<file path="src/rtl/pcie_axi_wr_splitter.sv">
// pcie_axi_wr_splitter
// Splits upstream AXI4 INCR write bursts into sub-bursts that stay within one
// MAX_PAYLOAD_SIZE-aligned window, and merges the downstream write responses
// so that every original burst receives exactly one B response.
module pcie_axi_wr_splitter #(
    parameter int ID_WIDTH         = 6,
    parameter int ADDR_WIDTH       = 64,
    parameter int DATA_WIDTH       = 256,
    parameter int MAX_PAYLOAD_SIZE = 128,
    parameter int OUTST_DEPTH_LG2  = 2
) (
    input  logic                    clk,
    input  logic                    rst,

    input  logic                    s_axi_awvalid,
    output logic                    s_axi_awready,
    input  logic [ID_WIDTH-1:0]     s_axi_awid,
    input  logic [ADDR_WIDTH-1:0]   s_axi_awaddr,
    input  logic [7:0]              s_axi_awlen,
    input  logic [2:0]              s_axi_awsize,
    input  logic [1:0]              s_axi_awburst,

    input  logic                    s_axi_wvalid,
    output logic                    s_axi_wready,
    input  logic [DATA_WIDTH-1:0]   s_axi_wdata,
    input  logic [DATA_WIDTH/8-1:0] s_axi_wstrb,
    input  logic                    s_axi_wlast,

    output logic                    s_axi_bvalid,
    input  logic                    s_axi_bready,
    output logic [ID_WIDTH-1:0]     s_axi_bid,
    output logic [1:0]              s_axi_bresp,

    output logic                    m_axi_awvalid,
    input  logic                    m_axi_awready,
    output logic [ID_WIDTH-1:0]     m_axi_awid,
    output logic [ADDR_WIDTH-1:0]   m_axi_awaddr,
    output logic [7:0]              m_axi_awlen,
    output logic [2:0]              m_axi_awsize,
    output logic [1:0]              m_axi_awburst,

    output logic                    m_axi_wvalid,
    input  logic                    m_axi_wready,
    output logic [DATA_WIDTH-1:0]   m_axi_wdata,
    output logic [DATA_WIDTH/8-1:0] m_axi_wstrb,
    output logic                    m_axi_wlast,

    input  logic                    m_axi_bvalid,
    output logic                    m_axi_bready,
    input  logic [ID_WIDTH-1:0]     m_axi_bid,
    input  logic [1:0]              m_axi_bresp
);

    // Beat-granular view of the payload window; offsets are in 32-byte beats.
    localparam int         MPS_BEATS   = MAX_PAYLOAD_SIZE / 32;
    localparam int         MPS_LG2     = $clog2(MAX_PAYLOAD_SIZE);
    localparam int         FIFO_DEPTH  = 1 << OUTST_DEPTH_LG2;
    localparam logic [9:0] MPS_BEATS_W = 10'(MPS_BEATS);
    localparam logic [9:0] OFF_MASK    = 10'(MPS_BEATS - 1);

    typedef enum logic [1:0] {IDLE, AW, W} state_t;

    state_t state, state_next;

    logic [ADDR_WIDTH-1:0] cur_addr;
    logic [8:0]            rem;
    logic [ID_WIDTH-1:0]   cur_id;
    logic [7:0]            sub_len;
    logic [7:0]            beat_cnt;

    logic [9:0] cur_off, room, rem_w, sub_beats;
    logic [7:0] sub_awlen;
    logic [8:0] sub_done, rem_after;
    logic [9:0] in_off, nsub_sum;
    logic [8:0] in_nsub;

    logic aw_in_hs, aw_out_hs, w_hs, mb_hs, sb_hs;

    logic [ID_WIDTH-1:0]        fifo_id   [FIFO_DEPTH];
    logic [8:0]                 fifo_nsub [FIFO_DEPTH];
    logic [OUTST_DEPTH_LG2-1:0] wr_ptr, rd_ptr;
    logic [OUTST_DEPTH_LG2:0]   fifo_cnt;
    logic                       fifo_full, fifo_empty;

    logic [8:0] sub_cnt;
    logic [1:0] acc_resp, merged_resp;

    logic unused_inputs;
    assign unused_inputs = ^{s_axi_awsize, s_axi_awburst, s_axi_wlast, m_axi_bid};

    // Sub-burst sizing: stop at the end of the current payload window or at
    // the end of the original burst, whichever comes first.
    assign cur_off   = cur_addr[14:5] & OFF_MASK;
    assign room      = MPS_BEATS_W - cur_off;
    assign rem_w     = {1'b0, rem};
    assign sub_beats = (rem_w < room) ? rem_w : room;
    assign sub_awlen = 8'(sub_beats - 10'd1);
    assign sub_done  = {1'b0, sub_len} + 9'd1;
    assign rem_after = rem - sub_done;

    // Number of sub-bursts the incoming request will become, stored with its
    // ID so the B merge knows how many downstream responses to wait for.
    assign in_off   = s_axi_awaddr[14:5] & OFF_MASK;
    assign nsub_sum = in_off + {2'b0, s_axi_awlen} + MPS_BEATS_W;
    assign in_nsub  = 9'(nsub_sum >> (MPS_LG2 - 5));

    assign aw_in_hs  = s_axi_awvalid && s_axi_awready;
    assign aw_out_hs = m_axi_awvalid && m_axi_awready;
    assign w_hs      = m_axi_wvalid && m_axi_wready;
    assign mb_hs     = m_axi_bvalid && m_axi_bready;
    assign sb_hs     = s_axi_bvalid && s_axi_bready;

    assign fifo_full  = (fifo_cnt == (OUTST_DEPTH_LG2+1)'(FIFO_DEPTH));
    assign fifo_empty = (fifo_cnt == '0);

    assign m_axi_awid    = cur_id;
    assign m_axi_awaddr  = cur_addr;
    assign m_axi_awsize  = 3'd5;
    assign m_axi_awburst = 2'b01;
    assign m_axi_wdata   = s_axi_wdata;
    assign m_axi_wstrb   = s_axi_wstrb;
    assign m_axi_bready  = !s_axi_bvalid && !fifo_empty;
    assign merged_resp   = (m_axi_bresp > acc_resp) ? m_axi_bresp : acc_resp;

    // FSM state register.
    always_ff @(posedge clk or posedge rst) begin
        if (rst) state <= IDLE;
        else     state <= state_next;
    end

    // FSM next state: accept a request, issue each sub-burst AW, stream its W beats.
    always_comb begin
        state_next = state;
        case (state)
            IDLE: if (aw_in_hs) state_next = AW;
            AW:   if (aw_out_hs) state_next = W;
            W:    if (w_hs && m_axi_wlast) state_next = (rem_after != 9'd0) ? AW : IDLE;
            default: state_next = IDLE;
        endcase
    end

    // FSM outputs: W channel is a straight pass-through while in W.
    always_comb begin
        s_axi_awready = 1'b0;
        m_axi_awvalid = 1'b0;
        m_axi_awlen   = 8'd0;
        m_axi_wvalid  = 1'b0;
        s_axi_wready  = 1'b0;
        m_axi_wlast   = 1'b0;
        case (state)
            IDLE: s_axi_awready = !fifo_full;
            AW: begin
                m_axi_awvalid = 1'b1;
                m_axi_awlen   = sub_awlen;
            end
            W: begin
                m_axi_wvalid = s_axi_wvalid;
                s_axi_wready = m_axi_wready;
                m_axi_wlast  = (beat_cnt == sub_len);
            end
            default: ;
        endcase
    end

    // Burst walker: tracks the address and beats left of the original burst.
    always_ff @(posedge clk or posedge rst) begin
        if (rst) begin
            cur_addr <= '0;
            rem      <= 9'd0;
            cur_id   <= '0;
            sub_len  <= 8'd0;
            beat_cnt <= 8'd0;
        end else begin
            if (aw_in_hs) begin
                cur_addr <= s_axi_awaddr;
                rem      <= {1'b0, s_axi_awlen} + 9'd1;
                cur_id   <= s_axi_awid;
            end
            if (aw_out_hs) begin
                sub_len  <= sub_awlen;
                beat_cnt <= 8'd0;
            end
            if (w_hs) begin
                beat_cnt <= beat_cnt + 8'd1;
                if (m_axi_wlast) begin
                    cur_addr <= cur_addr + (ADDR_WIDTH'(sub_done) << 5);
                    rem      <= rem_after;
                end
            end
        end
    end

    // Outstanding-burst FIFO pointers and occupancy; push and pop may coincide.
    always_ff @(posedge clk or posedge rst) begin
        if (rst) begin
            wr_ptr   <= '0;
            rd_ptr   <= '0;
            fifo_cnt <= '0;
        end else begin
            if (aw_in_hs) wr_ptr <= wr_ptr + OUTST_DEPTH_LG2'(1);
            if (sb_hs)    rd_ptr <= rd_ptr + OUTST_DEPTH_LG2'(1);
            case ({aw_in_hs, sb_hs})
                2'b10:   fifo_cnt <= fifo_cnt + (OUTST_DEPTH_LG2+1)'(1);
                2'b01:   fifo_cnt <= fifo_cnt - (OUTST_DEPTH_LG2+1)'(1);
                default: fifo_cnt <= fifo_cnt;
            endcase
        end
    end

    // Outstanding-burst FIFO storage: original ID and expected sub-burst count.
    always_ff @(posedge clk) begin
        if (aw_in_hs) begin
            fifo_id[wr_ptr]   <= s_axi_awid;
            fifo_nsub[wr_ptr] <= in_nsub;
        end
    end

    // Response merge: keep the worst response across sub-bursts and raise one
    // upstream B once the last sub-burst of the head burst has answered.
    always_ff @(posedge clk or posedge rst) begin
        if (rst) begin
            s_axi_bvalid <= 1'b0;
            s_axi_bid    <= '0;
            s_axi_bresp  <= 2'b00;
            sub_cnt      <= 9'd0;
            acc_resp     <= 2'b00;
        end else begin
            if (sb_hs) s_axi_bvalid <= 1'b0;
            if (mb_hs) begin
                if (sub_cnt + 9'd1 == fifo_nsub[rd_ptr]) begin
                    s_axi_bvalid <= 1'b1;
                    s_axi_bid    <= fifo_id[rd_ptr];
                    s_axi_bresp  <= merged_resp;
                    sub_cnt      <= 9'd0;
                    acc_resp     <= 2'b00;
                end else begin
                    sub_cnt  <= sub_cnt + 9'd1;
                    acc_resp <= merged_resp;
                end
            end
        end
    end

endmodule

</file>
<file path="config.mk">
export PLATFORM = ihp-sg13g2
export DESIGN_NAME = pcie_axi_wr_splitter
export DESIGN_NICKNAME = d
export VERILOG_FILES = /design/src/rtl/pcie_axi_wr_splitter.sv
export SDC_FILE = /design/constraint.sdc
export NUM_CORES = 1
export LEC_CHECK = 0
export BUFFER_PORTS_ARGS = -buffer_cell sg13g2_buf_4
export CAP_MARGIN = 20
export CELL_PAD_IN_SITES_DETAIL_PLACEMENT = 1
export CELL_PAD_IN_SITES_GLOBAL_PLACEMENT = 1
export CORE_MARGIN = 35
export CORE_UTILIZATION = 33
export DETAILED_ROUTE_END_ITERATION = 12
export PLACE_DENSITY_LB_ADDON = 0.1
export SLEW_MARGIN = 5
export SYNTH_ARGS = -nofsm -noshare
export SYNTH_HDL_FRONTEND = slang
export SYNTH_SLANG_ARGS = --single-unit
</file>
<file path="constraint.sdc">
create_clock -name clk -period 3 [get_ports clk]
set_clock_uncertainty 0.1 [all_clocks]
set_input_delay 0.45 -clock clk [delete_from_list [all_inputs] [get_ports clk]]
set_output_delay 0.45 -clock clk [all_outputs]
set_load 0.02 [all_outputs]
</file>
<file path="ihp-sg13g2_excerpts/config.mk">
# Some lines of ihp-sg13g2/config.mk
# A value set with ?= is a default, which the design's own settings replace.
export DONT_USE_CELLS += \
sg13g2_lgcp_1 \
sg13g2_sighold \
sg13g2_slgcp_1 \
sg13g2_dfrbp_2
export IO_PLACER_V ?= Metal2
export IO_PLACER_H ?= Metal3
export CORE_MARGIN ?= 17.5
export PLACE_DENSITY ?= 0.65
export MIN_ROUTING_LAYER    ?= Metal2
export MAX_ROUTING_LAYER    ?= Metal5
</file>
<file path="ihp-sg13g2_excerpts/tech.lef">
# Some lines of ihp-sg13g2/lef/sg13g2_tech.lef
LAYER Metal1
  TYPE ROUTING ;
  DIRECTION HORIZONTAL ;
  PITCH 0.42 ;
  WIDTH 0.16 ;
END Metal1
LAYER Metal2
  TYPE ROUTING ;
  DIRECTION VERTICAL ;
  PITCH 0.48 ;
  WIDTH 0.20 ;
END Metal2
LAYER Metal3
  TYPE ROUTING ;
  DIRECTION HORIZONTAL ;
  PITCH 0.42 ;
  WIDTH 0.20 ;
END Metal3
LAYER Metal4
  TYPE ROUTING ;
  DIRECTION VERTICAL ;
  PITCH 0.48 ;
  WIDTH 0.20 ;
END Metal4
LAYER Metal5
  TYPE ROUTING ;
  DIRECTION HORIZONTAL ;
  PITCH 0.42 ;
  WIDTH 0.20 ;
END Metal5
# Some lines of ihp-sg13g2/lef/sg13g2_stdcell.lef
SITE CoreSite
  CLASS CORE ;
  SIZE 0.48 BY 3.78 ;
END CoreSite
</file>
<file path="ihp-sg13g2_excerpts/setRC.tcl">
# Some lines of ihp-sg13g2/setRC.tcl
# Resistance in kohm and capacitance in pF, per um of wire. Final timing uses extracted values instead.
set_layer_rc -layer Metal2 -resistance 2.53519E-03 -capacitance 1.69121E-04
set_layer_rc -layer Metal3 -resistance 1.54329E-03 -capacitance 1.82832E-04
set_layer_rc -layer Metal4 -resistance 6.31424E-04 -capacitance 1.66454E-04
set_layer_rc -layer Metal5 -resistance 6.84051E-04 -capacitance 8.57431E-05
set_wire_rc -signal -resistance 2.07259E-03 -capacitance 1.73072E-04
set_wire_rc -clock -resistance 2.48603E-03 -capacitance 1.44812E-04
</file>
<file path="ihp-sg13g2_excerpts/cells.lib">
/* Excerpt of the cell library that the flow read, with its values unchanged. Cells: for some kinds
   of gate, the type with the most total area after synthesis (run 1). It also covers part of the
   worst setup path after synthesis (run 1). Some of that path's arcs have their delay table, with
   only the index points near the path's slews and loads. The other tables are samples, cut to their
   first index points. Other cells, attributes and tables are omitted. */
/* ihp-sg13g2/lib/sg13g2_stdcell_typ_1p20V_25C.lib */
library (sg13g2_stdcell_typ_1p20V_25C) {
  delay_model : table_lookup;
  capacitive_load_unit (1,pf);
  leakage_power_unit : "1pW";
  time_unit : "1ns";
  voltage_unit : "1V";
  nom_temperature : 25;
  nom_voltage : 1.2;
  operating_conditions (sg13g2_stdcell_typ_1p20V_25C) {
    process : 1;
    temperature : 25;
    voltage : 1.2;
  }
  lu_table_template (TIMING_DELAY_7x7ds1) {
    variable_1 : input_net_transition;
    variable_2 : total_output_net_capacitance;
  }
  power_lut_template (passive_POWER_7x1ds1) {
    variable_1 : input_transition_time;
  }
  cell (sg13g2_a21oi_1) {
    area : 9.072;
    pin (Y) {
      direction : "output";
      function : "!((A1*A2)+B1)";
      timing () {
        related_pin : "A2";
        timing_sense : negative_unate;
        timing_type : combinational;
        cell_rise (TIMING_DELAY_7x7ds1) {
          index_1 ("0.0186, 0.0966");
          index_2 ("0.001, 0.0234");
          values ( \
            "0.0549455, 0.186451", \
            "0.0831245, 0.219637" \
          );
        }
      }
    }
    pin (A1) {
      direction : "input";
      capacitance : 0.00301392;
    }
    pin (A2) {
      direction : "input";
      capacitance : 0.00304949;
    }
    pin (B1) {
      direction : "input";
      capacitance : 0.00287829;
    }
  }
  cell (sg13g2_and4_1) {
    area : 14.5152;
    pin (X) {
      direction : "output";
      function : "(A*B*C*D)";
      timing () {
        related_pin : "D";
        timing_sense : positive_unate;
        timing_type : combinational;
        cell_rise (TIMING_DELAY_7x7ds1) {
          index_1 ("0.0186, 0.0966");
          index_2 ("0.001, 0.0234");
          values ( \
            "0.139669, 0.222515", \
            "0.167619, 0.250848" \
          );
        }
      }
    }
    pin (A) {
      direction : "input";
      capacitance : 0.00236977;
    }
    pin (B) {
      direction : "input";
      capacitance : 0.00249579;
    }
    pin (C) {
      direction : "input";
      capacitance : 0.00249119;
    }
    pin (D) {
      direction : "input";
      capacitance : 0.00249915;
    }
  }
  cell (sg13g2_buf_1) {
    area : 7.2576;
    cell_leakage_power : 110.317;
    pin (X) {
      direction : "output";
      function : "A";
    }
    pin (A) {
      direction : "input";
      capacitance : 0.00226339;
    }
  }
  cell (sg13g2_buf_4) {
    area : 14.5152;
    pin (X) {
      direction : "output";
      function : "A";
      timing () {
        related_pin : "A";
        timing_sense : positive_unate;
        timing_type : combinational;
        cell_rise (TIMING_DELAY_7x7ds1) {
          index_1 ("0.0966, 0.174");
          index_2 ("0.001, 0.0936");
          values ( \
            "0.112562, 0.189354", \
            "0.142069, 0.221334" \
          );
        }
      }
    }
    pin (A) {
      direction : "input";
      capacitance : 0.00370215;
    }
  }
  cell (sg13g2_dfrbpq_1) {
    area : 48.9888;
    cell_leakage_power : 510.516;
    pin (Q) {
      direction : "output";
      function : "IQ";
      timing () {
        related_pin : "CLK";
        timing_sense : non_unate;
        timing_type : rising_edge;
        cell_rise (TIMING_DELAY_7x7ds1) {
          index_1 ("0.0186, 0.0966");
          index_2 ("0.001, 0.0234");
          values ( \
            "0.156312, 0.221556", \
            "0.193883, 0.259702" \
          );
        }
      }
    }
    pin (CLK) {
      direction : "input";
      capacitance : 0.00276968;
      internal_power () {
        rise_power (passive_POWER_7x1ds1) {
          index_1 ("0.0186, 0.0966, 0.174");
          values ( \
            "0.0110468, 0.0106605, 0.0106869" \
          );
        }
      }
    }
    pin (D) {
      direction : "input";
      capacitance : 0.00141962;
    }
    pin (RESET_B) {
      direction : "input";
      capacitance : 0.00508666;
    }
    ff (IQ,IQN) {
      clear : "RESET_B'";
      clocked_on : "CLK";
      next_state : "D";
    }
  }
  cell (sg13g2_mux2_1) {
    area : 18.144;
    cell_leakage_power : 246.339;
    pin (X) {
      direction : "output";
      function : "(!S*A0)+(S*A1)";
      timing () {
        related_pin : "A1";
        timing_sense : positive_unate;
        timing_type : combinational;
        cell_fall (TIMING_DELAY_7x7ds1) {
          index_1 ("0.0186, 0.0966");
          index_2 ("0.001, 0.0234");
          values ( \
            "0.0969935, 0.171768", \
            "0.128675, 0.204437" \
          );
        }
      }
    }
    pin (A0) {
      direction : "input";
      capacitance : 0.00278055;
    }
    pin (A1) {
      direction : "input";
      capacitance : 0.00288461;
    }
    pin (S) {
      direction : "input";
      capacitance : 0.00505031;
    }
  }
  cell (sg13g2_nand2_1) {
    area : 7.2576;
    pin (Y) {
      direction : "output";
      function : "!(A*B)";
      timing () {
        related_pin : "B";
        timing_sense : negative_unate;
        timing_type : combinational;
        cell_fall (TIMING_DELAY_7x7ds1) {
          index_1 ("0.0186, 0.0966");
          index_2 ("0.001, 0.0234");
          values ( \
            "0.0350609, 0.128175", \
            "0.0596944, 0.16506" \
          );
        }
      }
    }
    pin (A) {
      direction : "input";
      capacitance : 0.00288593;
    }
    pin (B) {
      direction : "input";
      capacitance : 0.00297812;
    }
  }
}
</file>
Yosys cells after proc, flatten, opt, wreduce, memory -nomap -nowiden
Memory sizes are Yosys's and may differ from the RTL's. A register that Yosys moved wholly into a read port is not among the register bits.
Index checks and enable logic that the tools add are counted.
{ "op_classes": {"n_addsub": 14, "mul": 0, "div": 0, "order_cmp": 2, "n_eq_ne": 10, "shift": 0, "mux": 29, "bitwise": 0, "n_reduce_logical": 17} }
{ "op_table": {"columns": ["op", "n"], "rows": [
  ["$mux 64", 3],
  ["$add 64x14->64", 1],
  ["$mux 9", 4],
  ["$mux 8", 4],
  ["$add 8x1->9 const B", 2],
  ["$mux 1", 11],
  ["$add 9x3->10 const B", 1],
  ["$lt 9x10->1", 1],
  ["$mux 2", 5],
  ["$add 2x8->9", 1],
  ["$add 9x1->9 const B", 1],
  ["$eq 9x9->1", 1],
  ["$reduce_bool 9->1", 1],
  ["$sub 9x9->9", 1],
  ["$add 8x1->8 const B", 1],
  ["$eq 8x8->1", 1],
  ["$sub 8x1->8 const B", 1],
  ["$logic_and 1x1->1", 7],
  ["$ne 2x2->1 const B", 3],
  ["$pmux 2 s3", 1],
  ["$pmux 3 s2", 1],
  ["$add 2x1->2 const B", 2],
  ["$eq 2x1->1 const B", 2],
  ["$eq 2x2->1 const B", 2],
  ["11 further kinds", 14]
]} }
{ "totals": {"register_bits": 118, "latchBits": 0, "ram_bits": 56, "rom_bits": 0, "inputBits": 388, "output_inout_bits": 386, "wordCells": 87, "mem_count": 2} }
{ "mem_list": {"columns": ["name", "words", "word_bits", "rd", "rd_ports_with_merged_regs", "write_ports", "line_no", "rtl"], "rows": [
  ["fifo_nsub", 4, 8, 1, 0, 1, "80", "logic [8:0] fifo_nsub [FIFO_DEPTH];"],
  ["fifo_id", 4, 6, 1, 1, 1, "79", "logic [ID_WIDTH-1:0] fifo_id [FIFO_DEPTH];"]
]} }

Depth between registers and ports, before layout
Gate-level depths: netlist (run 1).
{ "logic_depth": {"ltp_word": 7, "ltp_mapped": 12, "mapped_depth_nobuf": 7} }

Worst setup path after synthesis (run 1)
OpenSTA, ideal clock, no wires.
{ "synth_timing": {"path_kind": "reg-to-reg", "start": "register rd_ptr[0]", "end": "register s_axi_bid[0] (read register of fifo_id)", "setup_time_ns": 0.119, "t_arrival_ns": 1.588, "required_ns": 2.781, "path_slack_ns": 1.193, "path_stages_with_launch": 12, "path_buffers": 4, "synth_period_minus_slack_ns": 1.807, "path_cell_list": "dfrbpq_1 > buf_2 > buf_4 > mux4_1 > nand3b_1 > mux2_1 > a21oi_1 > and4_1 > buf_2 > nand2_1 > buf_4 > mux2_1"} }
{ "synth_via": {"elab_chain_cells": 3} }
{ "synth_lines": {"columns": ["item", "line_no", "rtl"], "rows": [
  ["start, declared", "81", "logic [OUTST_DEPTH_LG2-1:0] wr_ptr, rd_ptr;"],
  ["start signal, assigned", "201", "if (sb_hs) rd_ptr <= rd_ptr + OUTST_DEPTH_LG2'(1);"],
  ["$mem_v2 4x8", null, null],
  ["$eq 9x9->1", "230", "if (sub_cnt + 9'd1 == fifo_nsub[rd_ptr]) begin"],
  ["$reduce_and 2->1 (no source line)", null, null],
  ["end, declared", "31", "output logic [ID_WIDTH-1:0] s_axi_bid,"]
]} }
Parallel ways exist; a longest one is shown, timed or not.
A chain may end at the register's enable or synchronous reset.

Final worst setup path (run 1)
{ "layout_timing": {"start": "register sub_len[6]", "end": "register cur_addr[17] (netlist: m_axi_awaddr[17])"} }
{ "layout_via": {"elab_chain_cells": 4, "elab_cells_between_ends": 6, "cone_classes": "add/sub: 2; eq/ne: 1; mux: 3"} }
{ "layout_lines": {"columns": ["item", "line_no", "rtl"], "rows": [
  ["start, declared", "68", "logic [7:0] sub_len;"],
  ["start signal, assigned", "180", "sub_len <= sub_awlen;"],
  ["$add 8x1->9 or $eq 8x8->1 (tied branches)", "98, 159", null],
  ["$add 64x14->64 or $mux 1 (tied branches)", "186, 150", null],
  ["$mux 64 (*)", "185", "if (m_axi_wlast) begin"],
  ["$mux 64 (*)", "183", "if (w_hs) begin"],
  ["end signal, assigned", "175", "cur_addr <= s_axi_awaddr;"],
  ["end signal, assigned", "186", "cur_addr <= cur_addr + (ADDR_WIDTH'(sub_done) << 5);"],
  ["end, declared", "65", "logic [ADDR_WIDTH-1:0] cur_addr;"]
]} }
Every way passes the cells marked *; elsewhere a longest branch is shown, timed or not.

The excerpt's cells in the synthesized netlist (run 1)
{ "synth_cell_usage": {"columns": ["cell_type", "n", "area_um2"], "rows": [
  ["dfrbpq_1", 171, 8377.1],
  ["buf_1", 365, 2649.0],
  ["mux2_1", 66, 1197.5],
  ["nand2_1", 89, 645.9],
  ["a21oi_1", 65, 589.7],
  ["and4_1", 17, 246.8],
  ["buf_4", 5, 72.6],
  ["types not in the excerpt (29)", 667, 6957.2],
  ["total", 1445, 20735.8]
]} }

Cell delays on the worst setup path before layout (run 1)
OpenSTA, ideal clock, no wires.
{ "synth_launch": {"path_kind": "reg-to-reg", "launch_clk_at_ns": 0.0000} }
{ "synth_path_arcs": {"columns": ["cell_type", "pins", "edge_in_out", "input_transition_ns", "load_pF", "arc_delay_ns"], "rows": [
  ["dfrbpq_1", "CLK->Q", "rise->rise", 0.0000, 0.0027, 0.1522],
  ["buf_2", "A->X", "rise->rise", 0.0235, 0.0530, 0.1374],
  ["buf_4", "A->X", "rise->rise", 0.1167, 0.0872, 0.1923],
  ["mux4_1", "S0->X", "rise->fall", 0.1021, 0.0073, 0.2590],
  ["nand3b_1", "A_N->Y", "fall->fall", 0.0519, 0.0028, 0.1010],
  ["mux2_1", "A1->X", "fall->fall", 0.0562, 0.0030, 0.1190],
  ["a21oi_1", "A2->Y", "fall->rise", 0.0360, 0.0026, 0.0704],
  ["and4_1", "D->X", "rise->rise", 0.0519, 0.0027, 0.1578],
  ["buf_2", "A->X", "rise->rise", 0.0375, 0.0271, 0.1053],
  ["nand2_1", "B->Y", "rise->fall", 0.0662, 0.0036, 0.0615],
  ["buf_4", "A->X", "fall->fall", 0.0377, 0.0457, 0.1027],
  ["mux2_1", "S->X", "fall->rise", 0.0493, 0.0014, 0.1299]
]} }
{ "synth_path_end": {"t_arrival_ns": 1.5884, "required_ns": 2.7812, "path_slack_ns": 1.1928} }

==> run summary, run 1 <==
The flow ran to the end, but the final reports show violations. Dividing the detail-routed via count by the number of cells gives 6.69. For this run the aggregate overflow at the end of global routing stands at 0. The number of hold buffers added after CTS was 0.

From synthesis to final layout, the design area changed by 11.3%. Averaged over all synthesized cells, the footprint is 14.4 um2. The analysis attributes to cell leakage a power of 2.44 uW. Post-CTS timing repair inserted 0 buffers for setup. The detailed-router iteration count before antenna repair came out at 4. TritonCTS built the clock tree.

The number of I/O pins was 774. Counting flops and latches in the post-synthesis netlist gives 171. The worst setup path category is flip-flop to flip-flop. Headroom to the max-slew limit came out at 79.9%. The later pin in the worst-skew pair is clocked with a latency of 370 ps. The xor/xnor cell area share of the yosys netlist is 2.87%, and the core area is 61,600 um2. Among all flip-flop cells after synthesis, the most frequent one is sg13g2_dfrbpq_1. The die covers 103,000 um2. For this run, the slowest stage of the critical path takes 330 ps.

The clock passes through at most 3 buffers. Entering global routing, the biggest net connects 17 pins. At the pin with the least slew margin, the transition time is 504 ps. In this run the power density over the cells is 474 nW/um2. Cells with a size suffix above 1 make up 17.2% of the layout.

Summing all non-filler instances in the final layout gives an area of 23,100 um2. The worst setup path is captured at a flip-flop. The placed instances occupy a cell area of 21,500 um2. Among all stages on the critical path, the largest delay is contributed by sg13g2_a221oi_1. The final reports fail on fanout limit. The clock input transition at the sequential cells of the worst setup and hold paths was 30 ps; the worst setup timing slack at the placement stage was 587 ps.

For this block, wires on Metal2 add up to 31,100 um. Sequential elements use 40.4% of the synthesized area. Overall power consumption after layout is estimated at 10,900 uW. IR analysis of the VDD net gives a maximum drop of 9.11 mV.

In the final timing run, aggregate negative setup slack is 0 ps. The first global-routing pass estimated 93,000 um of wire. For the number of max-fanout violations in the final report, the log shows 1.

After synthesis, the largest family of logic cells by area is simple AND/OR/NAND/NOR gates. Leaving out fill and tap cells, the most frequent cells in the layout are 183 x sg13g2_buf_4, 171 x sg13g2_dfrbpq_1, 95 x sg13g2_buf_1. The cell sitting at the root of the clock tree is a sg13g2_buf_8.

The total instance count after detailed placement was 1,385. In this run the worst path has a maximum fanout of 8. The HPWL after detailed placement is 55,800 um. For this configuration, the core starts out at a cell density of 33.7%. Number of global-route vias before repair: 10.7k. Top cell family by delay on the critical path: compound AO/OA/AOI/OAI gates. Buffers placed on the I/O ports in this run total 180. Number of hold violations in the final report: 0. Summing the areas of all and, or, nand and nor instances in the mapped netlist gives 20.6% of the synthesized area. Wires add up to 67,000 um. The die is 321 um wide.

Shortest period the worst path allows: 2360 ps. The number of standard-cell rows in the floorplan is 65, and the count of buffering cells on the critical path with inverters included is 3. The critical path goes through buf_1, nand3_1, a21o_1, a221oi_1, a22oi_1, buf_1, buf_1, nor2_2, and3_1, o21ai_1. Setup slack on the critical path of the routed design comes to 638 ps. For this run, the post-layout net count is 1,824. The most used cell along the critical path was sg13g2_buf_1. Setup repair after global routing left no endpoint under its margin. The synthesized netlist devotes 11.8% of its cell area to compound gates. After synthesis, the share of cell area in mux cells is 8.16%.

Once detail routing completed, the nets flagged for antenna violations numbered 0. The highest signal layer in the routed design was Metal5. Fill cells in the final layout number 4,284. The violation count after the first detailed-route iteration is 338. The global routing usage summed across all routing layers was 8.25%; the number of max-slew violations in the final report was 0. Data on the critical path is required at its endpoint by 3150 ps. Summed over all nets, wire length on Metal4 after detailed routing comes to 1030 um. The via count of the routed design came out at 9,670. The number of resized instances in the post-cts repair step is 0.

STA puts the critical path data arrival time at 2520 ps. Synthesis produced a netlist whose cell count is 1,445. The run gives 0 as the count of final setup violators. Synthesis instantiated 36 different standard cells from the library. The run gives 49 as the number of buffers created by CTS. Critical path startpoint category: a flip-flop.

The routed length per instance was 46.4 um. In this run the vertical extent of the chip is 321 um. The finished layout holds 1,445 standard cells, fillers aside.

The run gives 0.540 as the final weighted congestion of routability-driven global placement. Class of the most critical hold timing path: primary input to flip-flop. The commonest non-fill, non-tap cell in the layout was sg13g2_buf_4. For this design, the sink count on the clock tree is 171.

The number of max-capacitance violations reported came out at 0. Across the placement rows, the number of tap cells is 0. The number of warnings printed during yosys synthesis was 1. Static timing analysis puts the maximum clock frequency at 423 MHz. The H-tree depth was 5. Dividing the final minimum period by the clock period gives 78.7%.

The number of antenna violations at the first check in global routing is 0, and the post-synth design cell area is 20,700 um2. The residual DRC count is 0, and the antenna diode count is 0. After detailed routing, the Metal3 layer carries 32,200 um of wire.
cells by family after synthesis:
logic type             count (synthesis)
AND/OR/NAND/NOR                      462
buffers and inverters                452
AO/OA/AOI/OAI                        238
flip-flops                           171
multiplexers                          79
XOR/XNOR                              41
other                                  2
report_power, final:
part           internal (uW)  switching, uW  total [uW]
logic                   1650           1830        3480
registers               4410            623        5030
clock network           1590            823        2420
routing by layer:
layer	global-route usage (%)	vias up
Metal5	1.25	-
Metal4	0.160	36
Metal3	14.6	178
Metal2	17.1	4708
Metal1	-	4748
worst reg2reg max path: cells and delay by family (launching register included):
family,cells,stage delay [ps]
buffers and inverters,3,510
DFF,1,260
AOI/OAI and AO/OA,4,880
and+or+nand+nor,3,500
synth_stat cells, drive strengths merged, types with 17 or more instances:
master    n  area share [%]
a21o     28             1.7
a21oi    65             2.8
a221oi   27             1.9
a22oi    26             1.4
and2     38             1.7
and4     17             1.2
buf     403              15
dfrbpq  171              40
inv      49             1.3
mux2     66             5.8
nand2    90             3.2
nand3    69             3.0
nand4    25             1.3
nor2     78             2.8
nor3     52             2.4
o21ai    92             4.0
xnor2    32             2.2
stage by stage:
step	hold slack (ps)	utilization [%]
floorplan	162	-
global placement	173	34.9
detailed placement	177	34.9
CTS	101	37.5
global route	103	37.5
finish	132	37.5
layout make-up:
cell class / instances / area [um2] / area share (%)
multi-input cells: 820 / 9010 / 39.1
flip-flops and latches: 171 / 8380 / 36.3
repair buffers: 288 / 3440 / 14.9
clock buffers: 49 / 1500 / 6.52
tie cells: 57 / 414 / 1.79
inverters: 49 / 267 / 1.16
clock inverters: 11 / 59.9 / 0.260
path summary, 6_finish.rpt:
kind | from | end | slack [ps] | depth (start not counted)
worst max-delay path | sub_len[6]$_DFFE_PP0P_ | m_axi_awaddr[17]$_DFF_PP0_ | 640 | 10
worst min-delay path | s_axi_bready | s_axi_bvalid$_DFF_PP0_ | 130 | 2
worst max register to register | sub_len[6]$_DFFE_PP0P_ | m_axi_awaddr[17]$_DFF_PP0_ | 640 | 10
worst min register to register | fifo_nsub[2][2]$_DFFE_PP_ | fifo_nsub[2][2]$_DFFE_PP_ | 180 | 2
max in group asynchronous | rst | m_axi_awaddr[37]$_DFF_PP0_ | 1680 | 5
min in group asynchronous | rst | m_axi_awid[0]$_DFFE_PP0P_ | 410 | 2
registers in the layout, indices dropped and copies added (netlist names):
register	flops
acc_resp	2
beat_cnt	8
fifo_cnt	3
fifo_id	24
fifo_nsub	28
m_axi_awaddr	64
m_axi_awid	6
rd_ptr	2
rem	9
s_axi_bid	6
s_axi_bresp	2
s_axi_bvalid	1
state	2
sub_cnt	9
sub_len	3
wr_ptr	2
No activity file was read; power rests on OpenSTA's default activity.
==> run 2, diff against run 1 <==
Clock period 3 ns to 2.2 ns, I/O delays scaled along.
==> run summary, run 2 (same netlist as run 1, synthesis figures left out) <==
The count of placed standard cells in the final layout, fillers left out was 1,476 (+2.1%); the total power density per cell area was 641 nW/um2 (+35%). The cell depth of the worst flop-to-flop path came out at 9 (-1). The worst setup path is of the flip-flop to flip-flop kind. The logs give 0 (unchanged) for the count of nets left with antenna violations after detail routing and 10,500 uW (+37%) for the internal power contribution. Final weighted congestion of routability-driven global placement: 0.530 (-1.9%). The count of final setup violators is 0 (unchanged). The peak supply drop was 8.46 mV (-7.2%).

TritonCTS built the clock tree. The worst path setup slack after routing is 161 ps (-477 ps). The violation count after the first detailed-route iteration was 310 (-8.3%).

For this design, the slowest cell found on the critical path is sg13g2_a221oi_1. The number of input and output port buffers inserted is 180 (unchanged). The min-delay analysis places its worst path in the category primary input to flip-flop.

The maximum fanout count along the critical path is 8 (unchanged). For the total number of tap cells, the log shows 0 (unchanged). The critical path data required time was 2330 ps (-820 ps).

Via count of the routed design: 9,801 (+1.4%). The ratio of routed vias to standard cells was 6.64 (-0.77%); the area of the die was 103,000 um2 (unchanged). The worst max-slew margin expressed relative to the limit came out at 80.7% (+0.78 points).

The worst register-to-register path begins at sub_len[6]$_DFFE_PP0P_. For the initial standard-cell utilization of the core, the log shows 33.7% (unchanged). The tools report the number of buffers created by CTS as 49 (unchanged).

Leaving out fill and tap cells, the most frequent cell in the layout is sg13g2_buf_4. Setup repair after global routing left no endpoint under its margin. The core area was 61,600 um2 (unchanged); the number of standard-cell rows in the floorplan was 65 (unchanged). The final reports fail on fanout limit. The clock input transition at the sequential cells of the worst setup and hold paths was 30 ps (about the same); the antenna diode count was 0 (unchanged).

Timing startpoint of the critical path: sub_len[6]$_DFFE_PP0P_. The number of max-slew violations in the final report was 0 (unchanged); the chip width was 321 um (unchanged). For the H-tree depth, the log shows 5 (unchanged). Clock tree synthesis selected as its root buffer the cell sg13g2_buf_8. The final cycle utilization of the critical path is 92.7% (+14 points).

In this run the critical register-to-register path is captured at m_axi_awaddr[46]$_DFF_PP0_. The power spent charging and discharging nets was 4470 uW (+37%); the worst-margin pin slew was 484 ps (-19.7 ps). Clock net sink count: 171 (unchanged). The library cells used most frequently in the layout, excluding fill and tap cells, are 184 x sg13g2_buf_4, 171 x sg13g2_dfrbpq_1, 119 x sg13g2_buf_1.

The static power due to leakage was 2.42 uW (-0.88%). The signal on the critical path passes through a221oi_1, nand2_1, a21o_1, a22oi_1, buf_1, buf_1, or3_1, nor2_1, a221oi_1. The global routing usage summed across all routing layers was 7.70% (-0.55 points). The number of hold violations in the final report was 0 (unchanged); the switching fraction of total power was 29.8% (-0.093 points).

The worst setup path is captured at a flip-flop. The stage delay of the slowest cell on the critical path works out to 280 ps (-50 ps). The insertion delay to the later sink of the worst-skew pair came out at 370 ps (about the same). The area growth from synthesis to final layout is 12.8%, and the deepest clock path buffer count is 3 (unchanged). The number of I/O pins is 774 (unchanged).

The tools report the clock network power share as 21.9% (-0.2 points). The routed length per instance was 42.3 um (-8.9%); the number of max-fanout violations in the final report was 1 (unchanged). The height of the chip works out to 321 um (unchanged). The logs give 51,300 um (-8.1%) for the detailed placer's ending HPWL and 17 (unchanged) for the pin count of the biggest net entering global routing. For the setup TNS, the log shows 0 ps (unchanged).

The worst hold path terminates at m_axi_awaddr[28]$_DFF_PP0_. The detailed-router iteration count before antenna repair was 4 (unchanged); the residual DRC count was 0 (unchanged). The worst slack on hold paths is 45.1 ps (-86.8 ps), and the net total in the final layout is 1,855 (+1.7%). The total wire length is 62,400 um (-7.0%), and the number of flip-flops under the largest register name is 64 (unchanged).

The portion of total power attributed to sequential cells is 45.8% (-0.3 points), and the number of antenna violations at the first check in global routing is 0 (unchanged). The total instance count after detailed placement came out at 1,414 (+2.1%). The data arrival time of the worst path is 2170 ps (-350 ps), and the number of instances on the worst hold path is 3 (+1). The tools report the setup slack of the worst register-to-register path as 160 ps (-480 ps). The fraction of final layout cells with drive strength greater than 1 was 17.5% (+0.25 points). The combinational power share was 32.4% (+0.6 points); the maximum clock frequency was 490 MHz (+16%).

The run gives 0 (unchanged) as the remaining global-route overflow. The startpoint identified for the worst hold timing path is s_axi_awaddr[28]. The flow ran to the end, but the final reports show violations. The number of global-route vias before repair is 10.9k (+1.7%). The first-pass GRT wire length is 88,600 um (-4.7%). The worst setup timing slack at the placement stage came out at 99.5 ps (-488 ps). The number of max-capacitance violations reported is 0 (unchanged), and the overall power is 15,000 uW (+37%).

Critical path startpoint category: a flip-flop. The shortest period the worst path allows came out at 2040 ps (-323 ps).
[run 2: changes by cell type in the layout (fill, tap and decap cells not counted), sizes merged]
cell / previous run / this run
buf: 337 / 367
dlygate4sd3: 0 / 1
[run 2: critical path, delay by kind of cell, from the launching register on]
family	cells	cell delay [ps]
and+or+nand+nor	3	350
buffers and inverters	2	390
AOI/OAI and AO/OA	4	810
DFF	1	240
[run 2: layout make-up]
cell class / instances / area (um2)
fillers: 4293 / 38200
tie cells: 57 / 414
multi-input cells: 820 / 9030
clock buffers: 49 / 1500
flip-flops and latches: 171 / 8380
inverters: 49 / 269
clock inverters: 11 / 59.9
repair buffers: 319 / 3730
[run 2: per-layer routing]
metal	vias to the layer above	global-route usage, %	wire, um
Metal5	-	0.564	1260
Metal4	28	0.151	587
Metal3	145	13.6	29800
Metal2	4811	16.7	30700
Metal1	4817	-	-
[run 2: power by group through the flow]
stage / Clock [uW] / Combinational, uW / Sequential, uW
5_1_grt: 3470 / 5380 / 7010
4_1_cts: 3330 / 4960 / 6870
2_1_floorplan: 0 / 3170 / 6840
3_5_place_dp: 0 / 4940 / 6900
6_report: 3280 / 4850 / 6860
3_3_place_gp: 0 / 4890 / 6890
[run 2: worst max path at each step]
| stage | end | slack (ps) | cells after the start |
|---|---|---|---|
| 2_1_floorplan | s_axi_bid[0]$_DFFE_PP0P_ | 390 | 11 |
| 3_3_place_gp | m_axi_awaddr[33]$_DFF_PP0_ | 170 | 9 |
| 3_5_place_dp | m_axi_awaddr[33]$_DFF_PP0_ | 100 | 9 |
| 4_1_cts | m_axi_awlen[2] | 20 | 6 |
| 5_1_grt | m_axi_awaddr[46]$_DFF_PP0_ | 1 | 9 |
| 6_report | m_axi_awaddr[46]$_DFF_PP0_ | 160 | 9 |
[run 2: per-stage QoR]
step	area (um2)	util, %
CTS	23400	37.9
global route	23400	38.0
floorplan	21100	-
global placement	21800	35.4
detailed placement	21800	35.4
finish	23400	38.0
[run 2: what timing repair did]
item,4_1_cts,5_1_grt
gates resized for setup,0,2
setup endpoints to repair,0,19
hold buffers,1,0
hold endpoints to repair,1,0
setup buffers,0,1
==> run 3, diff against run 2 <==
Settings changed: PLACE_DENSITY set to 0.85, PLACE_DENSITY_LB_ADDON 0.1 to unset.
==> run summary, run 3 (same netlist as run 1, synthesis figures left out) <==
The logs give 1,417 (+0.21%) for the total instance count after detailed placement and 10,500 uW (about the same) for the internal power contribution. TritonCTS built the clock tree. The routed length per instance was 42.9 um (+1.6%). The number of max-slew violations in the final report was 0 (unchanged); the insertion delay to the later sink of the worst-skew pair was 380 ps (about the same). The fill cell total of the finished layout is 4,289 (-0.093%). The critical path in this run is classified as flip-flop to flip-flop. The area growth from synthesis to final layout came out at 13.1%. Count of nets left with antenna violations after detail routing: 0 (unchanged). The remaining global-route overflow came out at 0 (unchanged). Clock net sink count: 171 (unchanged). The clock input transition at the sequential cells of the worst setup and hold paths is 30 ps (about the same).

The peak supply drop is 6.46 mV (-24%). The number of flip-flops under the largest register name was 64 (unchanged). Traced cell by cell, the critical path runs through buf_2, buf_2, or4_1, a221oi_1, a22oi_1, buf_4, buf_2, nor4_1, o21ai_1, a221oi_1. The tools report the launch instance of the worst register-to-register path as sub_len[6]$_DFFE_PP0P_.

The count of placed standard cells in the final layout, fillers left out is 1,484 (+0.54%). The run gives 0 (unchanged) as the antenna diode count. For the detailed-router iteration count before antenna repair, the log shows 4 (unchanged). Height of the chip: 321 um (unchanged). The final cycle utilization of the critical path works out to 91.4% (-1.3 points). The number of standard-cell rows in the floorplan is 65 (unchanged). Setup repair after global routing left no endpoint under its margin. The tools report the data arrival time of the worst path as 2140 ps (-30 ps). The area of combinational cells with multiple inputs was 9020 um2 (about the same). Setup TNS: 0 ps (unchanged).

For the global routing usage summed across all routing layers, the log shows 7.76% (+0.056 points). For the total wire length, the log shows 63,700 um (+2.2%). The worst setup path is captured at a flip-flop. The run gives 49 (unchanged) as the number of buffers created by CTS. The via count of the routed design is 10.2k (+4.3%).

The stage delay of the slowest cell on the critical path was 240 ps (-40 ps); the total number of tap cells was 0 (unchanged). The number of global-route vias before repair came out at 10.8k (-1.1%). The startpoint identified for the worst hold timing path is s_axi_awaddr[8]. For the combinational power share, the log shows 32.3% (about the same). The fraction of final layout cells with drive strength greater than 1 works out to 17.7% (+0.18 points).

Number of antenna violations at the first check in global routing: 0 (unchanged). The maximum fanout count along the critical path is 8 (unchanged), and the critical path data required time is 2330 ps (about the same). The total power density per cell area came out at 642 nW/um2 (+0.13%). Storage element area: 8380 um2 (unchanged). In the layout the commonest cells are 187 x sg13g2_buf_4, 171 x sg13g2_dfrbpq_1, 120 x sg13g2_buf_1. The maximum clock frequency was 497 MHz (+1.4%). The run gives 0 (unchanged) as the residual DRC count. The final reports fail on fanout limit. The run gives 0.566 (+6.8%) as the final weighted congestion of routability-driven global placement.

Pin count of the biggest net entering global routing: 17 (unchanged). The net total in the final layout came out at 1,863 (+0.43%). The power spent charging and discharging nets came out at 4550 uW (+1.7%). The cell sitting at the root of the clock tree is a sg13g2_buf_8. The portion of total power attributed to sequential cells was 45.8% (about the same). The class of the most critical hold timing path was primary input to flip-flop. The logs give 61,600 um2 (unchanged) for the core area and 5 (unchanged) for the H-tree depth. The number of max-fanout violations in the final report is 1 (unchanged). For the count of final setup violators, the log shows 0 (unchanged). The run gives 774 (unchanged) as the number of I/O pins. The area of the die was 103,000 um2 (unchanged).

The run finished, with violations left. The setup slack of the worst register-to-register path is 190 ps (+30 ps). The chip width came out at 321 um (unchanged).

Detailed placer's ending HPWL: 52,000 um (+1.4%). The worst max-slew margin expressed relative to the limit was 81.4% (+0.71 points). The run gives 21.8% (about the same) as the clock network power share. Library cell contributing the largest single delay on the critical path: sg13g2_dfrbpq_1. Leaving out fill and tap cells, the most frequent cell in the layout is sg13g2_buf_4. STA classifies the critical path startpoint as a flip-flop. The first-pass GRT wire length was 89,700 um (+1.3%); the number of input and output port buffers inserted was 180 (unchanged). The number of max-capacitance violations reported came out at 0 (unchanged). The number of hold violations in the final report is 0 (unchanged), and the shortest period the worst path allows is 2010 ps (-27.8 ps). The ratio of routed vias to standard cells is 6.89 (+3.8%).

The tools report the deepest clock path buffer count as 3 (unchanged). Tracing the worst setup path back leads to its startpoint at sub_len[6]$_DFFE_PP0P_. Initial standard-cell utilization of the core: 33.7% (unchanged). The switching fraction of total power was 30.2% (+0.37 points).

Static power due to leakage: 2.40 uW (-0.58%). Most used cell along the critical path: sg13g2_buf_2. The violation count after the first detailed-route iteration is 545 (+76%), and the worst-margin pin slew is 466 ps (-17.7 ps).
==> run 3: area by class of cell <==
cell class              count  share of cell area (%)
clock buffers              49                    6.41
clock inverters            11                   0.255
inverters                  49                    1.14
multi-input cells         820                    38.5
flip-flops and latches    171                    35.7
tie cells                  57                    1.76
repair buffers            327                    16.2
==> run 3: worst max-delay path: cells and delay by family, from the launching register on <==
family,cells,cell delay (ps)
AO/OA/AOI/OAI,4,650
buffers and inverters,4,490
flip-flops,1,240
AND/OR/NAND/NOR,2,400
==> run 3: final timing paths <==
| kind | endpoint | cells past startpoint |
|---|---|---|
| max in group asynchronous | beat_cnt[3]$_DFFE_PP0P_ | 5 |
| min in group asynchronous | m_axi_awaddr[6]$_DFF_PP0_ | 2 |
| worst min-delay path | m_axi_awaddr[8]$_DFF_PP0_ | 3 |
| worst max register to register | m_axi_awaddr[41]$_DFF_PP0_ | 10 |
| worst min register to register | rd_ptr[0]$_DFFE_PP0P_ | 1 |
| worst max-delay path | m_axi_awaddr[41]$_DFF_PP0_ | 10 |
==> run 3: timing repair <==
action	in CTS	in global routing
setup buffers	0	3
setup endpoints to repair	0	17
hold endpoints to repair	2	2
gates resized for setup	0	2
hold buffers	2	2
==> run 3: power by group through the flow <==
stage,combinational (uW),sequential [uW],clock [uW]
finish,4870,6900,3290
global route,5330,7040,3480
detailed placement,4870,6920,0
floorplan,3170,6840,0
CTS,4920,6900,3350
global placement,4700,6850,0
==> run 3: stage by stage <==
stage	utilization [%]	power (uW)	instance area [um2]	setup slack, ps	hold WS [ps]
after CTS	38.0	15200	23400	42.6	0.487
final	38.1	15100	23500	189	41.7
after detailed placement	35.4	11800	21800	96.5	179
after floorplan	-	10000	21100	393	162
after global placement	35.4	11600	21800	137	171
after global routing	38.1	15800	23500	13.0	1.92
==> run 3: metal layers <==
| layer | track usage (%) | wire length, um |
|---|---|---|
| Metal4 | 0.659 | 2410 |
| Metal5 | 0.129 | 388 |
| Metal3 | 12.8 | 29100 |
| Metal2 | 17.9 | 31800 |
